<file path="config.mk">
export PLATFORM = asap7
export DESIGN_NAME = spectrum_peak_detect_flat
export DESIGN_NICKNAME = d
export VERILOG_FILES = /design/src/rtl/fft_pkg.sv /design/src/rtl/spectrum_peak_detect_if.sv /design/src/rtl/spectrum_peak_detect.sv /design/src/flat_wrapper.sv
export SDC_FILE = /design/constraint.sdc
export NUM_CORES = 1
export LEC_CHECK = 0
export ABC_AREA = 0
export BUFFER_PORTS_ARGS = -buffer_cell BUFx2_ASAP7_75t_R
export CORE_UTILIZATION = 45
export CORNER = BC
export CTS_CLUSTER_SIZE = 30
export DETAILED_ROUTE_END_ITERATION = 12
export GPL_TIMING_DRIVEN = 0
export HOLD_SLACK_MARGIN = 12.0
export PLACE_DENSITY = 0.75
export SLEW_MARGIN = 25
export SYNTH_ARGS = -nofsm -noshare
export SYNTH_HDL_FRONTEND = slang
export SYNTH_SLANG_ARGS = --single-unit
</file>
<file path="constraint.sdc">
# times in ps, capacitances in fF
create_clock -name clk_50m -period 290 [get_ports clk_50m]
set_input_delay 0 -clock clk_50m [delete_from_list [all_inputs] [get_ports clk_50m]]
set_output_delay 0 -clock clk_50m [all_outputs]
set_load 5 [all_outputs]
</file>
<file path="src/rtl/fft_pkg.sv">
// Constants and FSM encoding shared by the FFT, modulus and peak-search stages.
// Compile-time only; no timing or backpressure of its own.
package fft_pkg;

    localparam int FFT_LEN_DEF = 128;
    localparam int DATA_W_DEF  = 12;

    typedef enum logic {
        IDLE = 1'b0,
        ACC  = 1'b1
    } state_t;

endpackage

</file>
<file path="src/rtl/spectrum_peak_detect_if.sv">
// Magnitude stream in (no backpressure) and peak result out (valid/ready).
// Master is the upstream/consumer side; slave is the peak detector.
interface spectrum_peak_detect_if
    import fft_pkg::*;
#(
    parameter int DATA_W = DATA_W_DEF,
    parameter int BIN_W  = $clog2(FFT_LEN_DEF)
);

    logic [DATA_W-1:0] data_modulus;
    logic              data_sop;
    logic              data_eop;
    logic              data_valid;
    logic [DATA_W-1:0] peak_mag;
    logic [BIN_W-1:0]  peak_bin;
    logic [DATA_W-1:0] dc_mag;
    logic              result_valid;
    logic              result_ready;
    logic              frame_err;
    logic              result_ovf;

    modport master (
        output data_modulus, data_sop, data_eop, data_valid, result_ready,
        input  peak_mag, peak_bin, dc_mag, result_valid, frame_err, result_ovf
    );

    modport slave (
        input  data_modulus, data_sop, data_eop, data_valid, result_ready,
        output peak_mag, peak_bin, dc_mag, result_valid, frame_err, result_ovf
    );

endinterface

</file>
<file path="src/rtl/spectrum_peak_detect.sv">
// Per-frame peak search over bins 1..FFT_LEN/2 plus DC capture; result 1 cycle after eop.
// Input never stalls; an unconsumed result is overwritten by the next frame (result_ovf pulse).
module spectrum_peak_detect
    import fft_pkg::*;
#(
    parameter int  FFT_LEN = FFT_LEN_DEF,
    parameter int  DATA_W  = DATA_W_DEF,
    localparam int BIN_W   = $clog2(FFT_LEN)
) (
    input  logic                  clk_50m,
    input  logic                  rst_n,
    spectrum_peak_detect_if.slave bus
);

    localparam logic [BIN_W-1:0] LAST_BIN = BIN_W'(FFT_LEN - 1);
    localparam logic [BIN_W-1:0] HALF_BIN = BIN_W'(FFT_LEN / 2);

    state_t            r_state;
    logic [BIN_W-1:0]  r_cnt;
    logic [DATA_W-1:0] r_dc_work;
    logic [DATA_W-1:0] r_pk_mag_work;
    logic [BIN_W-1:0]  r_pk_bin_work;

    logic [DATA_W-1:0] r_peak_mag;
    logic [BIN_W-1:0]  r_peak_bin;
    logic [DATA_W-1:0] r_dc_mag;
    logic              r_result_valid;
    logic              r_frame_err;
    logic              r_result_ovf;

    logic w_handshake;
    logic w_last;
    logic w_in_range;
    logic w_greater;

    assign w_handshake = r_result_valid && bus.result_ready;
    assign w_last      = (r_cnt == LAST_BIN);
    assign w_in_range  = (r_cnt <= HALF_BIN);
    assign w_greater   = (bus.data_modulus > r_pk_mag_work);

    always_ff @(posedge clk_50m or negedge rst_n) begin
        if (!rst_n) begin
            r_state        <= IDLE;
            r_cnt          <= '0;
            r_dc_work      <= '0;
            r_pk_mag_work  <= '0;
            r_pk_bin_work  <= '0;
            r_peak_mag     <= '0;
            r_peak_bin     <= '0;
            r_dc_mag       <= '0;
            r_result_valid <= 1'b0;
            r_frame_err    <= 1'b0;
            r_result_ovf   <= 1'b0;
        end else begin
            r_frame_err  <= 1'b0;
            r_result_ovf <= 1'b0;
            if (w_handshake) begin
                r_result_valid <= 1'b0;
            end

            if (bus.data_valid) begin
                case (r_state)
                    IDLE: begin
                        if (bus.data_sop) begin
                            r_cnt         <= BIN_W'(1);
                            r_dc_work     <= bus.data_modulus;
                            r_pk_mag_work <= '0;
                            r_pk_bin_work <= '0;
                            // sop+eop on one beat is a one-bin frame: start, then abort
                            if (bus.data_eop) begin
                                r_frame_err <= 1'b1;
                                r_state     <= IDLE;
                            end else begin
                                r_state     <= ACC;
                            end
                        end
                    end

                    ACC: begin
                        if (bus.data_sop) begin
                            r_frame_err   <= 1'b1;
                            r_cnt         <= BIN_W'(1);
                            r_dc_work     <= bus.data_modulus;
                            r_pk_mag_work <= '0;
                            r_pk_bin_work <= '0;
                            r_state       <= ACC;
                        end else if (w_last) begin
                            if (bus.data_eop) begin
                                r_peak_mag     <= r_pk_mag_work;
                                r_peak_bin     <= r_pk_bin_work;
                                r_dc_mag       <= r_dc_work;
                                r_result_valid <= 1'b1;
                                if (r_result_valid && !bus.result_ready) begin
                                    r_result_ovf <= 1'b1;
                                end
                            end else begin
                                r_frame_err <= 1'b1;
                            end
                            r_state <= IDLE;
                        end else if (bus.data_eop) begin
                            r_frame_err <= 1'b1;
                            r_state     <= IDLE;
                        end else begin
                            // strict compare keeps the lowest bin on ties
                            if (w_in_range && w_greater) begin
                                r_pk_mag_work <= bus.data_modulus;
                                r_pk_bin_work <= r_cnt;
                            end
                            r_cnt <= r_cnt + BIN_W'(1);
                        end
                    end

                    default: r_state <= IDLE;
                endcase
            end
        end
    end

    assign bus.peak_mag     = r_peak_mag;
    assign bus.peak_bin     = r_peak_bin;
    assign bus.dc_mag       = r_dc_mag;
    assign bus.result_valid = r_result_valid;
    assign bus.frame_err    = r_frame_err;
    assign bus.result_ovf   = r_result_ovf;

endmodule
</file>
<file path="src/flat_wrapper.sv">
// flat-port wrapper written by rule: the top's interface ports become plain ports
module spectrum_peak_detect_flat import fft_pkg::*;
#(
    parameter int  FFT_LEN = FFT_LEN_DEF,
    parameter int  DATA_W  = DATA_W_DEF,
    localparam int BIN_W   = $clog2(FFT_LEN)
)
  (clk_50m, rst_n, bus_data_modulus, bus_data_sop, bus_data_eop, bus_data_valid, bus_result_ready, bus_peak_mag, bus_peak_bin, bus_dc_mag, bus_result_valid, bus_frame_err, bus_result_ovf);
  spectrum_peak_detect_if #(.DATA_W(DATA_W)) bus_i ();
  input  logic clk_50m;
  input  logic rst_n;
  input wire logic [$bits(bus_i.data_modulus)-1:0] bus_data_modulus;
  input wire logic [$bits(bus_i.data_sop)-1:0] bus_data_sop;
  input wire logic [$bits(bus_i.data_eop)-1:0] bus_data_eop;
  input wire logic [$bits(bus_i.data_valid)-1:0] bus_data_valid;
  input wire logic [$bits(bus_i.result_ready)-1:0] bus_result_ready;
  output wire logic [$bits(bus_i.peak_mag)-1:0] bus_peak_mag;
  output wire logic [$bits(bus_i.peak_bin)-1:0] bus_peak_bin;
  output wire logic [$bits(bus_i.dc_mag)-1:0] bus_dc_mag;
  output wire logic [$bits(bus_i.result_valid)-1:0] bus_result_valid;
  output wire logic [$bits(bus_i.frame_err)-1:0] bus_frame_err;
  output wire logic [$bits(bus_i.result_ovf)-1:0] bus_result_ovf;
  assign bus_i.data_modulus = bus_data_modulus;
  assign bus_i.data_sop = bus_data_sop;
  assign bus_i.data_eop = bus_data_eop;
  assign bus_i.data_valid = bus_data_valid;
  assign bus_i.result_ready = bus_result_ready;
  assign bus_peak_mag = bus_i.peak_mag;
  assign bus_peak_bin = bus_i.peak_bin;
  assign bus_dc_mag = bus_i.dc_mag;
  assign bus_result_valid = bus_i.result_valid;
  assign bus_frame_err = bus_i.frame_err;
  assign bus_result_ovf = bus_i.result_ovf;
  spectrum_peak_detect #(.FFT_LEN(FFT_LEN), .DATA_W(DATA_W)) u_core (.clk_50m(clk_50m), .rst_n(rst_n), .bus(bus_i));
endmodule
</file>
<file path="asap7_excerpts/config.mk">
# From asap7/config.mk (excerpt)
# The design's config.mk overrides what is set with ?=.
export DONT_USE_CELLS          = *x1p*_ASAP7* *xp*_ASAP7*
export DONT_USE_CELLS          += SDF* ICG*
export IO_PLACER_H             ?= M4
export IO_PLACER_V             ?= M5
export PLACE_DENSITY ?= 0.60
export MIN_ROUTING_LAYER       ?= M2
export MIN_CLK_ROUTING_LAYER   ?= M4
export MAX_ROUTING_LAYER       ?= M7
</file>
<file path="asap7_excerpts/tech.lef">
# From asap7/lef/asap7_tech_1x_201209.lef (excerpt)
LAYER M2
  TYPE ROUTING ;
  DIRECTION HORIZONTAL ;
  WIDTH 0.018 ;
  PITCH 0.045 0.036 ;
END M2
LAYER M3
  TYPE ROUTING ;
  DIRECTION VERTICAL ;
  PITCH 0.036 ;
  WIDTH 0.018 ;
END M3
LAYER M4
  TYPE ROUTING ;
  DIRECTION HORIZONTAL ;
  PITCH 0.048 ;
  WIDTH 0.024 ;
END M4
LAYER M5
  TYPE ROUTING ;
  DIRECTION VERTICAL ;
  PITCH 0.048 ;
  WIDTH 0.024 ;
END M5
LAYER M6
  TYPE ROUTING ;
  DIRECTION HORIZONTAL ;
  PITCH 0.064 ;
  WIDTH 0.032 ;
END M6
LAYER M7
  TYPE ROUTING ;
  DIRECTION VERTICAL ;
  PITCH 0.064 ;
  WIDTH 0.032 ;
  TYPE ROUTING ;
  DIRECTION VERTICAL ;
END M7
# From asap7/lef/asap7sc7p5t_28_R_1x_220121a.lef (excerpt)
SITE asap7sc7p5t
  CLASS CORE ;
  SIZE 0.054 BY 0.270 ;
END asap7sc7p5t
</file>
<file path="asap7_excerpts/setRC.tcl">
# From asap7/setRC.tcl (excerpt)
# Resistance in kohm and capacitance in fF, per um of wire. Final timing uses extracted values instead.
set_layer_rc -layer M2 -resistance 4.62311E-02 -capacitance 1.84542E-01
set_layer_rc -layer M3 -resistance 3.63251E-02 -capacitance 1.53955E-01
set_layer_rc -layer M4 -resistance 2.03083E-02 -capacitance 1.89434E-01
set_layer_rc -layer M5 -resistance 1.93005E-02 -capacitance 1.71593E-01
set_layer_rc -layer M6 -resistance 1.18619E-02 -capacitance 1.76146E-01
set_layer_rc -layer M7 -resistance 1.25311E-02 -capacitance 1.47030E-01
set_wire_rc -signal -resistance 3.23151E-02 -capacitance 1.73323E-01
set_wire_rc -clock -resistance 5.13971E-02 -capacitance 1.44549E-01
</file>
<file path="asap7_excerpts/cells.lib">
/* Excerpt of the cell library that the flow read, with its values unchanged. Cells: for some kinds
   of gate, the type with the most total area after synthesis (run 1). Some cells of the worst setup
   path after synthesis (run 1) are included. Delay tables are given for some arcs of that path, cut
   to the rows and columns near its slews and loads. All files have the units and conditions of the
   first. Everything else is left out. */
/* asap7/lib/NLDM/asap7sc7p5t_AO_RVT_FF_nldm_211120.lib.gz */
library (asap7sc7p5t_AO_RVT_FF_nldm_211120) {
  delay_model : table_lookup;
  capacitive_load_unit (1,ff);
  leakage_power_unit : "1pW";
  time_unit : "1ps";
  voltage_unit : "1V";
  nom_temperature : 0;
  nom_voltage : 0.77;
  operating_conditions (PVT_0P77V_0C) {
    process : 1;
    temperature : 0;
    voltage : 0.77;
  }
  cell (AO221x2_ASAP7_75t_R) {
    area : 0.16038;
    leakage_power () {
      value : 116.013;
    }
    pin (Y) {
      direction : output;
      function : "(A1 * A2) + (B1 * B2) + (C)";
    }
    pin (A1) {
      direction : input;
      capacitance : 0.523944;
      rise_capacitance : 0.516695;
      fall_capacitance : 0.523944;
    }
    pin (A2) {
      direction : input;
      capacitance : 0.489429;
      rise_capacitance : 0.487333;
      fall_capacitance : 0.489429;
    }
    pin (B1) {
      direction : input;
      capacitance : 0.570629;
      rise_capacitance : 0.570541;
      fall_capacitance : 0.570629;
    }
    pin (B2) {
      direction : input;
      capacitance : 0.537131;
      rise_capacitance : 0.537131;
      fall_capacitance : 0.532441;
    }
    pin (C) {
      direction : input;
      capacitance : 0.533998;
      rise_capacitance : 0.526702;
      fall_capacitance : 0.533998;
    }
  }
}
/* asap7/lib/NLDM/asap7sc7p5t_INVBUF_RVT_FF_nldm_220122.lib.gz */
library (asap7sc7p5t_INVBUF_RVT_FF_nldm_211120) {
  lu_table_template (delay_template_7x7_x1) {
    variable_1 : input_net_transition;
    variable_2 : total_output_net_capacitance;
  }
  cell (BUFx2_ASAP7_75t_R) {
    area : 0.0729;
    pin (Y) {
      direction : output;
      function : "A";
      timing () {
        related_pin : "A";
        timing_sense : positive_unate;
        timing_type : combinational;
        cell_rise (delay_template_7x7_x1) {
          index_1 ("10, 20");
          index_2 ("2.88, 5.76, 11.52");
          values ( \
            "16.6819, 20.7855, 28.5441", \
            "19.4002, 23.4934, 31.2509" \
          );
        }
      }
    }
    pin (A) {
      direction : input;
      capacitance : 0.577042;
      rise_capacitance : 0.577042;
      fall_capacitance : 0.576706;
    }
  }
  cell (INVx1_ASAP7_75t_R) {
    area : 0.04374;
    leakage_power () {
      value : 32.6162;
    }
    pin (Y) {
      direction : output;
      function : "!A";
      timing () {
        related_pin : "A";
        timing_sense : negative_unate;
        timing_type : combinational;
        cell_rise (delay_template_7x7_x1) {
          index_1 ("5, 10");
          index_2 ("1.44, 2.88");
          values ( \
            "7.10554, 10.9386", \
            "8.77241, 12.5882" \
          );
        }
      }
    }
    pin (A) {
      direction : input;
      capacitance : 0.683716;
      rise_capacitance : 0.683678;
      fall_capacitance : 0.683716;
    }
  }
}
/* asap7/lib/NLDM/asap7sc7p5t_OA_RVT_FF_nldm_211120.lib.gz */
library (asap7sc7p5t_OA_RVT_FF_nldm_211120) {
  lu_table_template (delay_template_7x7_x1) {
    variable_1 : input_net_transition;
    variable_2 : total_output_net_capacitance;
  }
  cell (OA21x2_ASAP7_75t_R) {
    area : 0.10206;
    leakage_power () {
      value : 118.393;
    }
    pin (Y) {
      direction : output;
      function : "(A1 * B) + (A2 * B)";
      timing () {
        related_pin : "A2";
        timing_sense : positive_unate;
        timing_type : combinational;
        cell_rise (delay_template_7x7_x1) {
          index_1 ("20, 40");
          index_2 ("1.44, 2.88");
          values ( \
            "19.3188, 21.8512", \
            "23.0486, 25.6471" \
          );
        }
      }
    }
    pin (A1) {
      direction : input;
      capacitance : 0.618357;
      rise_capacitance : 0.61012;
      fall_capacitance : 0.618357;
    }
    pin (A2) {
      direction : input;
      capacitance : 0.64849;
      rise_capacitance : 0.64849;
      fall_capacitance : 0.648421;
    }
    pin (B) {
      direction : input;
      capacitance : 0.636321;
      rise_capacitance : 0.636321;
      fall_capacitance : 0.629252;
    }
  }
}
/* asap7/lib/NLDM/asap7sc7p5t_SIMPLE_RVT_FF_nldm_211120.lib.gz */
library (asap7sc7p5t_SIMPLE_RVT_FF_nldm_250407) {
  lu_table_template (delay_template_7x7) {
    variable_1 : input_net_transition;
    variable_2 : total_output_net_capacitance;
  }
  cell (AND4x1_ASAP7_75t_R) {
    area : 0.10206;
    pin (Y) {
      direction : output;
      function : "(A * B * C * D)";
      timing () {
        related_pin : "C";
        timing_sense : positive_unate;
        timing_type : combinational;
        cell_rise (delay_template_7x7) {
          index_1 ("10, 20");
          index_2 ("0.72, 1.44");
          values ( \
            "21.9798, 24.868", \
            "23.4164, 26.2972" \
          );
        }
      }
    }
    pin (A) {
      direction : input;
      capacitance : 0.65759;
      rise_capacitance : 0.656388;
      fall_capacitance : 0.65759;
    }
    pin (B) {
      direction : input;
      capacitance : 0.613859;
      rise_capacitance : 0.613859;
      fall_capacitance : 0.603316;
    }
    pin (C) {
      direction : input;
      capacitance : 0.612111;
      rise_capacitance : 0.612111;
      fall_capacitance : 0.600632;
    }
    pin (D) {
      direction : input;
      capacitance : 0.630056;
      rise_capacitance : 0.630056;
      fall_capacitance : 0.617848;
    }
  }
  cell (NAND2x1_ASAP7_75t_R) {
    area : 0.08748;
    cell_leakage_power : 73.0228;
    leakage_power () {
      value : 73.0228;
    }
    pin (Y) {
      direction : output;
      function : "(!A) + (!B)";
    }
    pin (A) {
      direction : input;
      capacitance : 1.07898;
      rise_capacitance : 1.07898;
      fall_capacitance : 1.04531;
    }
    pin (B) {
      direction : input;
      capacitance : 1.08055;
      rise_capacitance : 1.07894;
      fall_capacitance : 1.08055;
    }
  }
  cell (OR4x1_ASAP7_75t_R) {
    area : 0.10206;
    pin (Y) {
      direction : output;
      function : "(A) + (B) + (C) + (D)";
      timing () {
        related_pin : "A";
        timing_sense : positive_unate;
        timing_type : combinational;
        cell_fall (delay_template_7x7) {
          index_1 ("10, 20, 40, 80");
          index_2 ("2.88, 5.76");
          values ( \
            "30.3266, 38.2458", \
            "33.0125, 40.9382", \
            "38.0753, 46.0905", \
            "45.3613, 53.4889" \
          );
        }
      }
    }
    pin (A) {
      direction : input;
      capacitance : 0.65693;
      rise_capacitance : 0.65693;
      fall_capacitance : 0.65538;
    }
    pin (B) {
      direction : input;
      capacitance : 0.613645;
      rise_capacitance : 0.602144;
      fall_capacitance : 0.613645;
    }
    pin (C) {
      direction : input;
      capacitance : 0.612334;
      rise_capacitance : 0.599666;
      fall_capacitance : 0.612334;
    }
    pin (D) {
      direction : input;
      capacitance : 0.630443;
      rise_capacitance : 0.61667;
      fall_capacitance : 0.630443;
    }
  }
}
/* asap7/lib/NLDM/asap7sc7p5t_SEQ_RVT_FF_nldm_220123.lib */
library (asap7sc7p5t_SEQ_RVT_FF_nldm_220123) {
  lu_table_template (delay_template_7x7) {
    variable_1 : input_net_transition;
    variable_2 : total_output_net_capacitance;
  }
  cell (DFFASRHQNx1_ASAP7_75t_R) {
    area : 0.37908;
    leakage_power () {
      value : 190.671;
    }
    pin (QN) {
      direction : output;
      function : "IQN";
      timing () {
        related_pin : "CLK";
        timing_sense : non_unate;
        timing_type : rising_edge;
        cell_fall (delay_template_7x7) {
          index_1 ("5, 10");
          index_2 ("2.88, 5.76");
          values ( \
            "46.7566, 56.3899", \
            "48.2945, 57.9249" \
          );
        }
      }
    }
    pin (CLK) {
      direction : input;
      capacitance : 0.503152;
      rise_capacitance : 0.503152;
      fall_capacitance : 0.502958;
    }
    pin (D) {
      direction : input;
      capacitance : 0.623429;
      rise_capacitance : 0.623429;
      fall_capacitance : 0.620511;
    }
    pin (RESETN) {
      direction : input;
      capacitance : 0.802909;
      rise_capacitance : 0.802909;
      fall_capacitance : 0.800303;
    }
    pin (SETN) {
      direction : input;
      capacitance : 1.16446;
      rise_capacitance : 1.16211;
      fall_capacitance : 1.16446;
    }
    ff (IQN,IQNN) {
      clear : "!SETN";
      clocked_on : "CLK";
      next_state : "!D";
      preset : "!RESETN";
    }
  }
}
</file>
---- After elaboration in Yosys (flattened, before gate mapping) ----
Index checks and enable logic that the tools add are counted.
word-level totals
  register bits ........................... 73
  bits in latches ......................... 0
  bits in writable memories ............... 0
  memory bits (read-only) ................. 0
  output and inout bits ................... 34
  word-level logic and storage cells ...... 70
  memories kept ........................... 0
cells by class
  add/sub/neg operators ................... 1
  multiply operators ...................... 0
  divide/modulo/power cells ............... 0
  $lt $le $gt $ge ......................... 2
  equality and inequality tests ........... 5
  shift-type cells ........................ 0
  muxes and demuxes ....................... 41
  bitwise gates (word level) .............. 2
  reductions and logical operators ........ 8
operators by type and width
  cell                                                    number
  2-to-1 mux 12 bit                                       6
  2-to-1 mux 7 bit                                        9
  one-hot mux 7 bit (2 select lines)                      2
  one-hot mux 12 bit (2 select lines)                     1
  2-to-1 mux 1 bit                                        21
  > comparator 12 bit                                     1
  AND reduction 5 bit                                     2
  != test 3 bit (second input constant)                   3
  adder 7 x 1 -> 7 bit (second input constant)            1
  equality test 7 bit (second input constant)             1
  less-or-equal comparator 7 bit (second input constant)  1
  one-hot mux 1 bit (2 select lines)                      2
  AND reduction 4 bit                                     1
  logical AND 1 bit                                       3
  != test 2 bit (second input constant)                   1
  NOT 1 bit                                               2
  AND reduction 2 bit                                     1
  zero test 1 bit                                         1

---- Logic depth before layout (Yosys ltp) ----
Gate-level depths: netlist (run 1).
  depth after elaboration ................. 8
  gate-level depth with buffers ........... 8
  gate-level depth less buffers ........... 6

---- Worst setup path after synthesis (run 1) ----
No wires, ideal clock.
  path type ............................... register to register
  start ................................... register u_core.r_cnt[0]
  end ..................................... register u_core.r_dc_mag[0] (netlist: u_core.bus.dc_mag[0])
  setup time .............................. 14.7 ps
  data arrival time ....................... 208.0 ps
  required time ........................... 275.3 ps
  setup slack ............................. 67.3 ps
  stages on the path, launching flop included .. 8
  buffers on the path ..................... 2
  period minus slack after synthesis ...... 222.7 ps
  cell sequence ........................... DFFASRHQNx1 > OR4x1 > OR2x2 > INVx1 > AND4x1 > BUFx3 > BUFx2 > OA21x2
between the ends
  longest elaborated chain between the ends .. 2
ends and longest elaborated chain
  item                           RTL line                     text
  from (decl)                    spectrum_peak_detect.sv:19   logic [BIN_W-1:0] r_cnt;
  from (signal assigned)         spectrum_peak_detect.sv:109  r_cnt <= r_cnt + BIN_W'(1);
  equality test 7 bit            spectrum_peak_detect.sv:37   assign w_last = (r_cnt == LAST_BIN);
  AND reduction 5 bit (no line)  n/a
  to (signal assigned)           spectrum_peak_detect.sv:91   r_dc_mag <= r_dc_work;
  to (decl)                      spectrum_peak_detect.sv:26   logic [DATA_W-1:0] r_dc_mag;
Every way passes these cells.
A chain may end at the register's enable or synchronous reset.

---- Worst setup path in the final report (run 1) ----
  start ................................... register u_core.r_cnt[0]
  end ..................................... register u_core.r_peak_bin[1] (netlist: u_core.bus.peak_bin[1])
between the ends
  longest elaborated chain between the ends .. 2
ends and longest elaborated chain
  item                           RTL line                    text
  equality test 7 bit            spectrum_peak_detect.sv:37
  AND reduction 5 bit (no line)  n/a
  to (signal assigned)           spectrum_peak_detect.sv:90  r_peak_bin <= r_pk_bin_work;
  to (decl)                      spectrum_peak_detect.sv:25  logic [BIN_W-1:0] r_peak_bin;
Every way passes these cells.

---- The excerpt's cells in the synthesized netlist (run 1) ----
cells by type
  cell type                      number  area of all instances (um2)
  DFFASRHQNx1                    73      27.673
  OA21x2                         36      3.674
  NAND2x1                        36      3.149
  AO221x2                        18      2.887
  INVx1                          64      2.799
  BUFx2                          15      1.094
  OR4x1                          2       0.204
  AND4x1                         1       0.102
  types not in the excerpt (28)  143     15.178
  total                          388     56.760

---- Cell delays on the worst setup path before layout (run 1) ----
No wires, ideal clock.
launch
  path type ............................... register to register
  clock arrival at the launching flip-flop .. 0.0 ps
arc by arc
  cell type    timing arc  edges         input slew (ps)  fanout  output load (fF)  cell delay (ps)  arrival at the output (ps)
  DFFASRHQNx1  CLK -> QN   rise -> fall  0.0              6       4.83              51.7             51.7
  OR4x1        A -> Y      fall -> fall  36.1             5       3.49              38.8             90.5
  OR2x2        A -> Y      fall -> fall  24.0             3       1.98              21.7             112.2
  INVx1        A -> Y      fall -> rise  9.6              3       2.34              11.0             123.2
  AND4x1       C -> Y      rise -> rise  16.2             1       0.69              22.8             146.0
  BUFx3        A -> Y      rise -> rise  10.3             8       7.74              19.6             165.6
  BUFx2        A -> Y      rise -> rise  18.6             10      6.48              24.1             189.7
  OA21x2       A2 -> Y     rise -> rise  22.2             1       0.62              18.3             208.0
at the end point
  data arrival time ....................... 208.0 ps
  required time ........................... 275.3 ps
  setup slack ............................. 67.3 ps

==> results of run 1 <==
[cell usage in the layout (no fill, tap or decap), types with 2 or more instances in the layout]
cell / netlist / final
BUFx2: 15 / 135
DFFASRHQNx1: 73 / 73
TIEHIx1: 1 / 73
INVx1: 64 / 64
NAND2x1: 36 / 36
OA21x2: 36 / 36
AND2x2: 23 / 23
NOR2x1: 19 / 19
AO221x2: 18 / 18
AND5x1: 18 / 18
AO21x1: 15 / 15
BUFx4: 0 / 9
OR3x1: 8 / 8
BUFx3: 7 / 7
OR2x2: 6 / 6
AND3x1: 6 / 6
OAI21x1: 5 / 5
XNOR2x2: 5 / 5
XOR2x2: 5 / 5
OA211x2: 4 / 4
AOI211x1: 3 / 3
INVx3: 0 / 3
OR4x1: 2 / 2
AOI22x1: 2 / 2
AO22x1: 2 / 2
BUFx6f: 2 / 2
AOI21x1: 2 / 2
INVx4: 0 / 2
BUFx16f: 0 / 2
[state kept, by name, summed over array words and instances (netlist names)]
| signal | cells |
|---|---|
| u_core.bus.dc_mag | 12 |
| u_core.bus.peak_mag | 12 |
| u_core.r_pk_mag_work | 12 |
| u_core.bus.frame_err | 1 |
| u_core.bus.peak_bin | 7 |
| u_core.bus.result_ovf | 1 |
| u_core.r_pk_bin_work | 7 |
| u_core.bus.result_valid | 1 |
| u_core.r_dc_work | 12 |
| u_core.r_state | 1 |
| u_core.r_cnt | 7 |
[metal layers]
metal | up-vias | track usage | wire length (um)
M7 | - | 0 | 0
M4 | 44 | 0.0243 | 98
M5 | 0 | 0.0256 | 37
M1 | 1636 | - | -
M6 | 0 | 0 | 0
M3 | 261 | 0.176 | 633
M2 | 2440 | 0.193 | 449
[final timing paths]
kind                            startpoint                endpoint  slack, ps  cells after the start
max reg2reg                u_core.r_cnt[0]  u_core.bus.peak_bin[1]         43                      7
min in group clk_50m          bus_data_sop         u_core.r_cnt[4]         16                      6
max in group asynchronous            rst_n  u_core.bus.peak_bin[4]        254                      6
min                                  rst_n    u_core.bus.dc_mag[6]         13                      6
max                        u_core.r_cnt[0]  u_core.bus.peak_bin[1]         43                      7
min reg2reg                u_core.r_cnt[6]         u_core.r_cnt[6]         44                      1
[Yosys cell counts, drive strengths merged (3+ instances only)]
cell and number:
AND2 23, AND3 6, AND5 18, AO21 15, AO221 19, AOI211 3
BUF 25, DFFASRHQN 73, INV 64, NAND2 37, NOR2 19, OA21 36
OA211 4, OAI21 5, OR2 6, OR3 9, XNOR2 5, XOR2 6
[power by group]
part / total [mW] / internal [mW] / leakage, nW / switching [mW]
logic: 0.282 / 0.146 / 29.0 / 0.136
clock network: 0.256 / 0.110 / 1.27 / 0.147
registers: 0.371 / 0.329 / 8.16 / 0.0414
total: 0.909 / 0.585 / 38.4 / 0.324
[cell families after synthesis]
| family | after synthesis | share of synthesized area |
|---|---|---|
| AND/OR/NAND/NOR | 124 | 0.205 |
| AO/OA/AOI/OAI | 90 | 0.189 |
| XOR/XNOR | 11 | 0.0313 |
| flip-flops | 73 | 0.488 |
| buffers and inverters | 89 | 0.0866 |
| other | 1 | 0.000771 |
[worst max-delay path: cells and delay by family (launching register included)]
family | cells | cell delay [ps]
simple gates | 4 | 99
flops | 1 | 59
compound gates | 1 | 17
buf+inv | 2 | 51
[metrics by stage]
stage | instances | power (mW)
3_5_place_dp | 591 | 0.628
6_report | 680 | 0.909
3_3_place_gp | 591 | 0.624
2_1_floorplan | 460 | 0.582
4_1_cts | 674 | 0.904
5_1_grt | 680 | 0.937
[final cells by class]
cell class | count | area, sq um | share of cell area
clock inverters | 6 | 0.496 | 0.00676
tie cells | 73 | 3.19 | 0.0435
multi-input cells | 225 | 24.1 | 0.329
inverters | 64 | 2.80 | 0.0382
flip-flops and latches | 73 | 27.7 | 0.377
repair buffers | 122 | 9.39 | 0.128
well taps | 82 | 2.39 | 0.0326
plain buffers | 25 | 2.11 | 0.0288
clock buffers | 10 | 1.15 | 0.0157
==> impl_metrics.tcl, run 1 <==
set metrics [dict create \
    power.leakage_nw 38.4 \
    syn_inst 388 \
    cp_slowest_stage_delay_ps 59 \
    htreeDepth 3 \
    start_util 0.459 \
    min_period_over_period 0.852 \
    cts-resized-gates 0 \
    netlist.area_leader.share 0.488 \
    fmax_ghz 4.05 \
    fp.dieArea_sq_um 175 \
    core_region_area_sq_um 124 \
    hp-class "in -> async" \
    worst_pin_slew_ps 43.9 \
    ant_nets 0 \
    relSlewSlack 0.863 \
    drt_pass1_iterations 4 \
    die_x_um 13.2 \
    clk_pin_slew_ps 19 \
    dp_hpwl_um 820 \
    syn_area_sq_um 56.8 \
    fillCellCount 647 \
    synth_largest_area_cell "DFFASRHQNx1" \
    num_vias 4381 \
    criticalPathCategory "reg -> reg" \
    pre_cts_ws_ps 50.5 \
    min_period_ps 247 \
    ir_drop_mv 6.92 \
    syn_avg_cell_area_sq_um 0.146 \
    fin_tns_setup_ps 0 \
    power.density_nw_per_um2 12400 \
    n_antenna_cell 0 \
    die_h_um 13.2 \
    rsz0062_at_grt "no" \
    finalHoldViolations 0 \
    ys_async_sr_fraction 1.00 \
    path_cells "OR4x1 -> OR2x2 -> OR3x1 -> BUFx3 -> BUFx3 -> NAND2x1 -> OA21x2" \
    clock-sinks 73 \
    routedWlPerCell_um 1.79 \
    finalSetupViolCount 0 \
    cts_made_buffers 9 \
    status "completed" \
    yosys_warnings 1 \
    avgViaCountPerCell 6.44 \
    grt_max_degree 74 \
    end_kind "flop" \
    post-route-util 0.593 \
    cts-root-buf "BUFx4" \
    grt_pass1_vias 4042 \
    holdWs_ps 13.0 \
    ys_top_cells_by_area "DFFASRHQNx1 49%, OA21x2 6.5%, NAND2x1 5.5%" \
    cts_setup_buffers 0 \
    stdcell_area_sq_um 73.3 \
    wl_um 1220 \
    critPathArrivalTime_ps 281 \
    io_buffers 49 \
    grt_pass1_wl_um 1960 \
    hold_buffers 67 \
    rows 41 \
    finalMaxSlewViolations 0 \
    crit_fanout 10 \
    synthFlopType "DFFASRHQNx1" \
    cap_viol_max_count 0 \
    dpl-instance-area_sq_um 65.9 \
    drive_gt1_frac 0.441 \
    cts_tree "done" \
    critPathSlowestCell "DFFASRHQNx1" \
    syn_to_final_growth_pct 29.2 \
    required_ps 324 \
    crit_top_cell "BUFx3" \
    drc 0 \
    setup_ws_ps 43.1 \
    start_kind "flop" \
    yosysUniqueCellTypes 36 \
    finalClockSkew_ps 3.20 \
    nets 611 \
    drtIter0Drc 121 \
    gp_routability_congestion 0.550 \
    grt_use_total 0.0855 \
    grt_remaining_overflow 0 \
    cts_buffer_depth 2 \
    clk_latency_ps 48 \
    ys_ff_latch 73 \
    ios 52 \
    yosysSeqAreaShare 0.488 \
]
(Power assumes the default switching activity.)
==> run 2, diff against run 1 <==
Settings changed: ABC_AREA 0 to 1.
==> impl_metrics.tcl, run 2 <==
set metrics [dict create \
    yosysSeqAreaShare 0.441 \
    synthFlopType "DFFASRHQNx1" \
    clk_pin_slew_ps 18 \
    finalClockSkew_ps 3.20 \
    fmax_ghz 4.25 \
    die_x_um 13.8 \
    synth_largest_area_cell "DFFASRHQNx1" \
    pre_cts_ws_ps 60.7 \
    crit_fanout 10 \
    drt_pass1_iterations 4 \
    relSlewSlack 0.842 \
    status "completed" \
    min_period_ps 235 \
    syn_to_final_growth_pct 26.4 \
    cts_buffer_depth 2 \
    grt_pass1_vias 4296 \
    post-route-util 0.580 \
    n_antenna_cell 0 \
    min_period_over_period 0.811 \
    ys_ff_latch 73 \
    htreeDepth 3 \
    yosys-top-cells-count "87 x INVx1, 73 x DFFASRHQNx1, 53 x AO21x1" \
    yosys_warnings 1 \
    cts_tree "done" \
    finalMaxSlewViolations 0 \
    required_ps 323 \
    die_h_um 13.8 \
    layout_commonest_cell "BUFx2" \
    ys_async_sr_fraction 1.00 \
    power.density_nw_per_um2 10400 \
    cap_viol_max_count 0 \
    ir_drop_mv 3.71 \
    grt_pass1_wl_um 2020 \
    ys_top_cells_by_area "DFFASRHQNx1 44%, AO21x1 7.4%, NOR2x1 6.8%" \
    finalHoldViolations 0 \
    finalSetupViolCount 0 \
    criticalPathCategory "reg -> reg" \
    cts-root-buf "BUFx4" \
    fp.dieArea_sq_um 190 \
    drc 0 \
    hp-class "in -> reg" \
    yosysUniqueCellTypes 34 \
    holdWs_ps 13.2 \
    start_kind "flop" \
    end_kind "flop" \
    gp_routability_congestion 0.512 \
    power.leakage_nw 44.4 \
    core_region_area_sq_um 137 \
    netlist.area_leader.share 0.441 \
    syn_area_sq_um 62.7 \
    stdcell_area_sq_um 79.2 \
    io_buffers 49 \
    rows 43 \
    syn_avg_cell_area_sq_um 0.137 \
    syn_inst 456 \
    dpl-instance-area_sq_um 71.9 \
    drtIter0Drc 103 \
    grt_max_degree 74 \
    num_vias 4379 \
    synth.most_common_cell "INVx1" \
    grt_remaining_overflow 0 \
    cts-resized-gates 0 \
    rsz0062_at_grt "no" \
    avgViaCountPerCell 5.88 \
    clk_latency_ps 48 \
    mostFrequentLayoutCells "122 x BUFx2, 87 x INVx1, 73 x DFFASRHQNx1, 73 x TIEHIx1, 53 x AO21x1" \
    fin_tns_setup_ps 0 \
    worst_pin_slew_ps 50.7 \
    setup_ws_ps 54.8 \
    routedWlPerCell_um 1.62 \
    ant_nets 0 \
    start_util 0.459 \
    ios 52 \
    clock-sinks 73 \
    nets 672 \
    cts_made_buffers 9 \
    critPathArrivalTime_ps 268 \
    grt_use_total 0.0809 \
    wl_um 1210 \
    drive_gt1_frac 0.317 \
    dp_hpwl_um 851 \
]
-- run 2: cell families after synthesis --
logic type / synth area share
other: 0.000698
DFF: 0.441
buffers and inverters: 0.110
AOI/OAI and AO/OA: 0.153
xor gates and xnor gates: 0.0284
and+or+nand+nor: 0.267
-- run 2: final cells by class --
type | instances | area [sq um]
timing repair buffer | 115 | 8.88
inverter | 90 | 3.98
sequential | 73 | 27.7
clock buffer | 14 | 1.81
multi-input combinational | 269 | 28.1
clock inverter | 2 | 0.204
tap | 86 | 2.51
buffer | 23 | 2.90
tie | 73 | 3.19
fill | 721 | 57.4
-- run 2: critical path: stages (launching register included) --
cell and delay, ps:
DFFASRHQNx1 51, NOR2x1 17, INVx1 11, NAND2x1 8, NOR2x1 12, NAND2x2 11, INVx2 7, NAND2x1 7
OAI21x1 15, INVx2 8, AOI21x1 10, BUFx6f 20, BUFx12f 17, OAI21x1 11, NAND2x2 10
-- run 2: routing by layer --
layer	wire (um)	track usage	vias to the layer above
M2	433	0.173	2379
M4	105	0.0258	33
M3	645	0.177	242
M5	25	0.0181	0
M7	0	0	-
M6	0	0	0
M1	-	-	1725
-- run 2: metrics by stage --
stage                     cells  power (mW)
after floorplan             528       0.478
after global placement      663       0.506
after detailed placement    663       0.509
after CTS                   739       0.824
after global routing        745       0.850
final                       745       0.826
-- run 2: repair_timing --
| action | 4_1_cts | 5_1_grt |
|---|---|---|
| hold buffers | 60 | 4 |
| endpoints found under the hold margin | 78 | 73 |
| setup endpoints to repair | 0 | 0 |
| setup buffers | 0 | 0 |
-- run 2: report_power, final --
| part | leakage [nW] | switching [mW] | internal [mW] |
|---|---|---|---|
| clock | 1.65 | 0.140 | 0.161 |
| combinational | 34.3 | 0.116 | 0.0886 |
| sequential | 8.45 | 0.0161 | 0.304 |
-- run 2: worst paths after layout --
kind,slack [ps],cells after the start,end,start
hold reg to reg,40,1,u_core.r_pk_bin_work[0],u_core.r_pk_bin_work[0]
hold / removal,13,6,u_core.r_pk_mag_work[8],bus_data_modulus[8]
min in group asynchronous,14,6,u_core.bus.peak_mag[6],rst_n
setup reg to reg,55,14,u_core.r_pk_mag_work[7],u_core.r_pk_mag_work[5]
max in group asynchronous,252,6,u_core.bus.peak_mag[7],rst_n
setup / recovery,55,14,u_core.r_pk_mag_work[7],u_core.r_pk_mag_work[5]
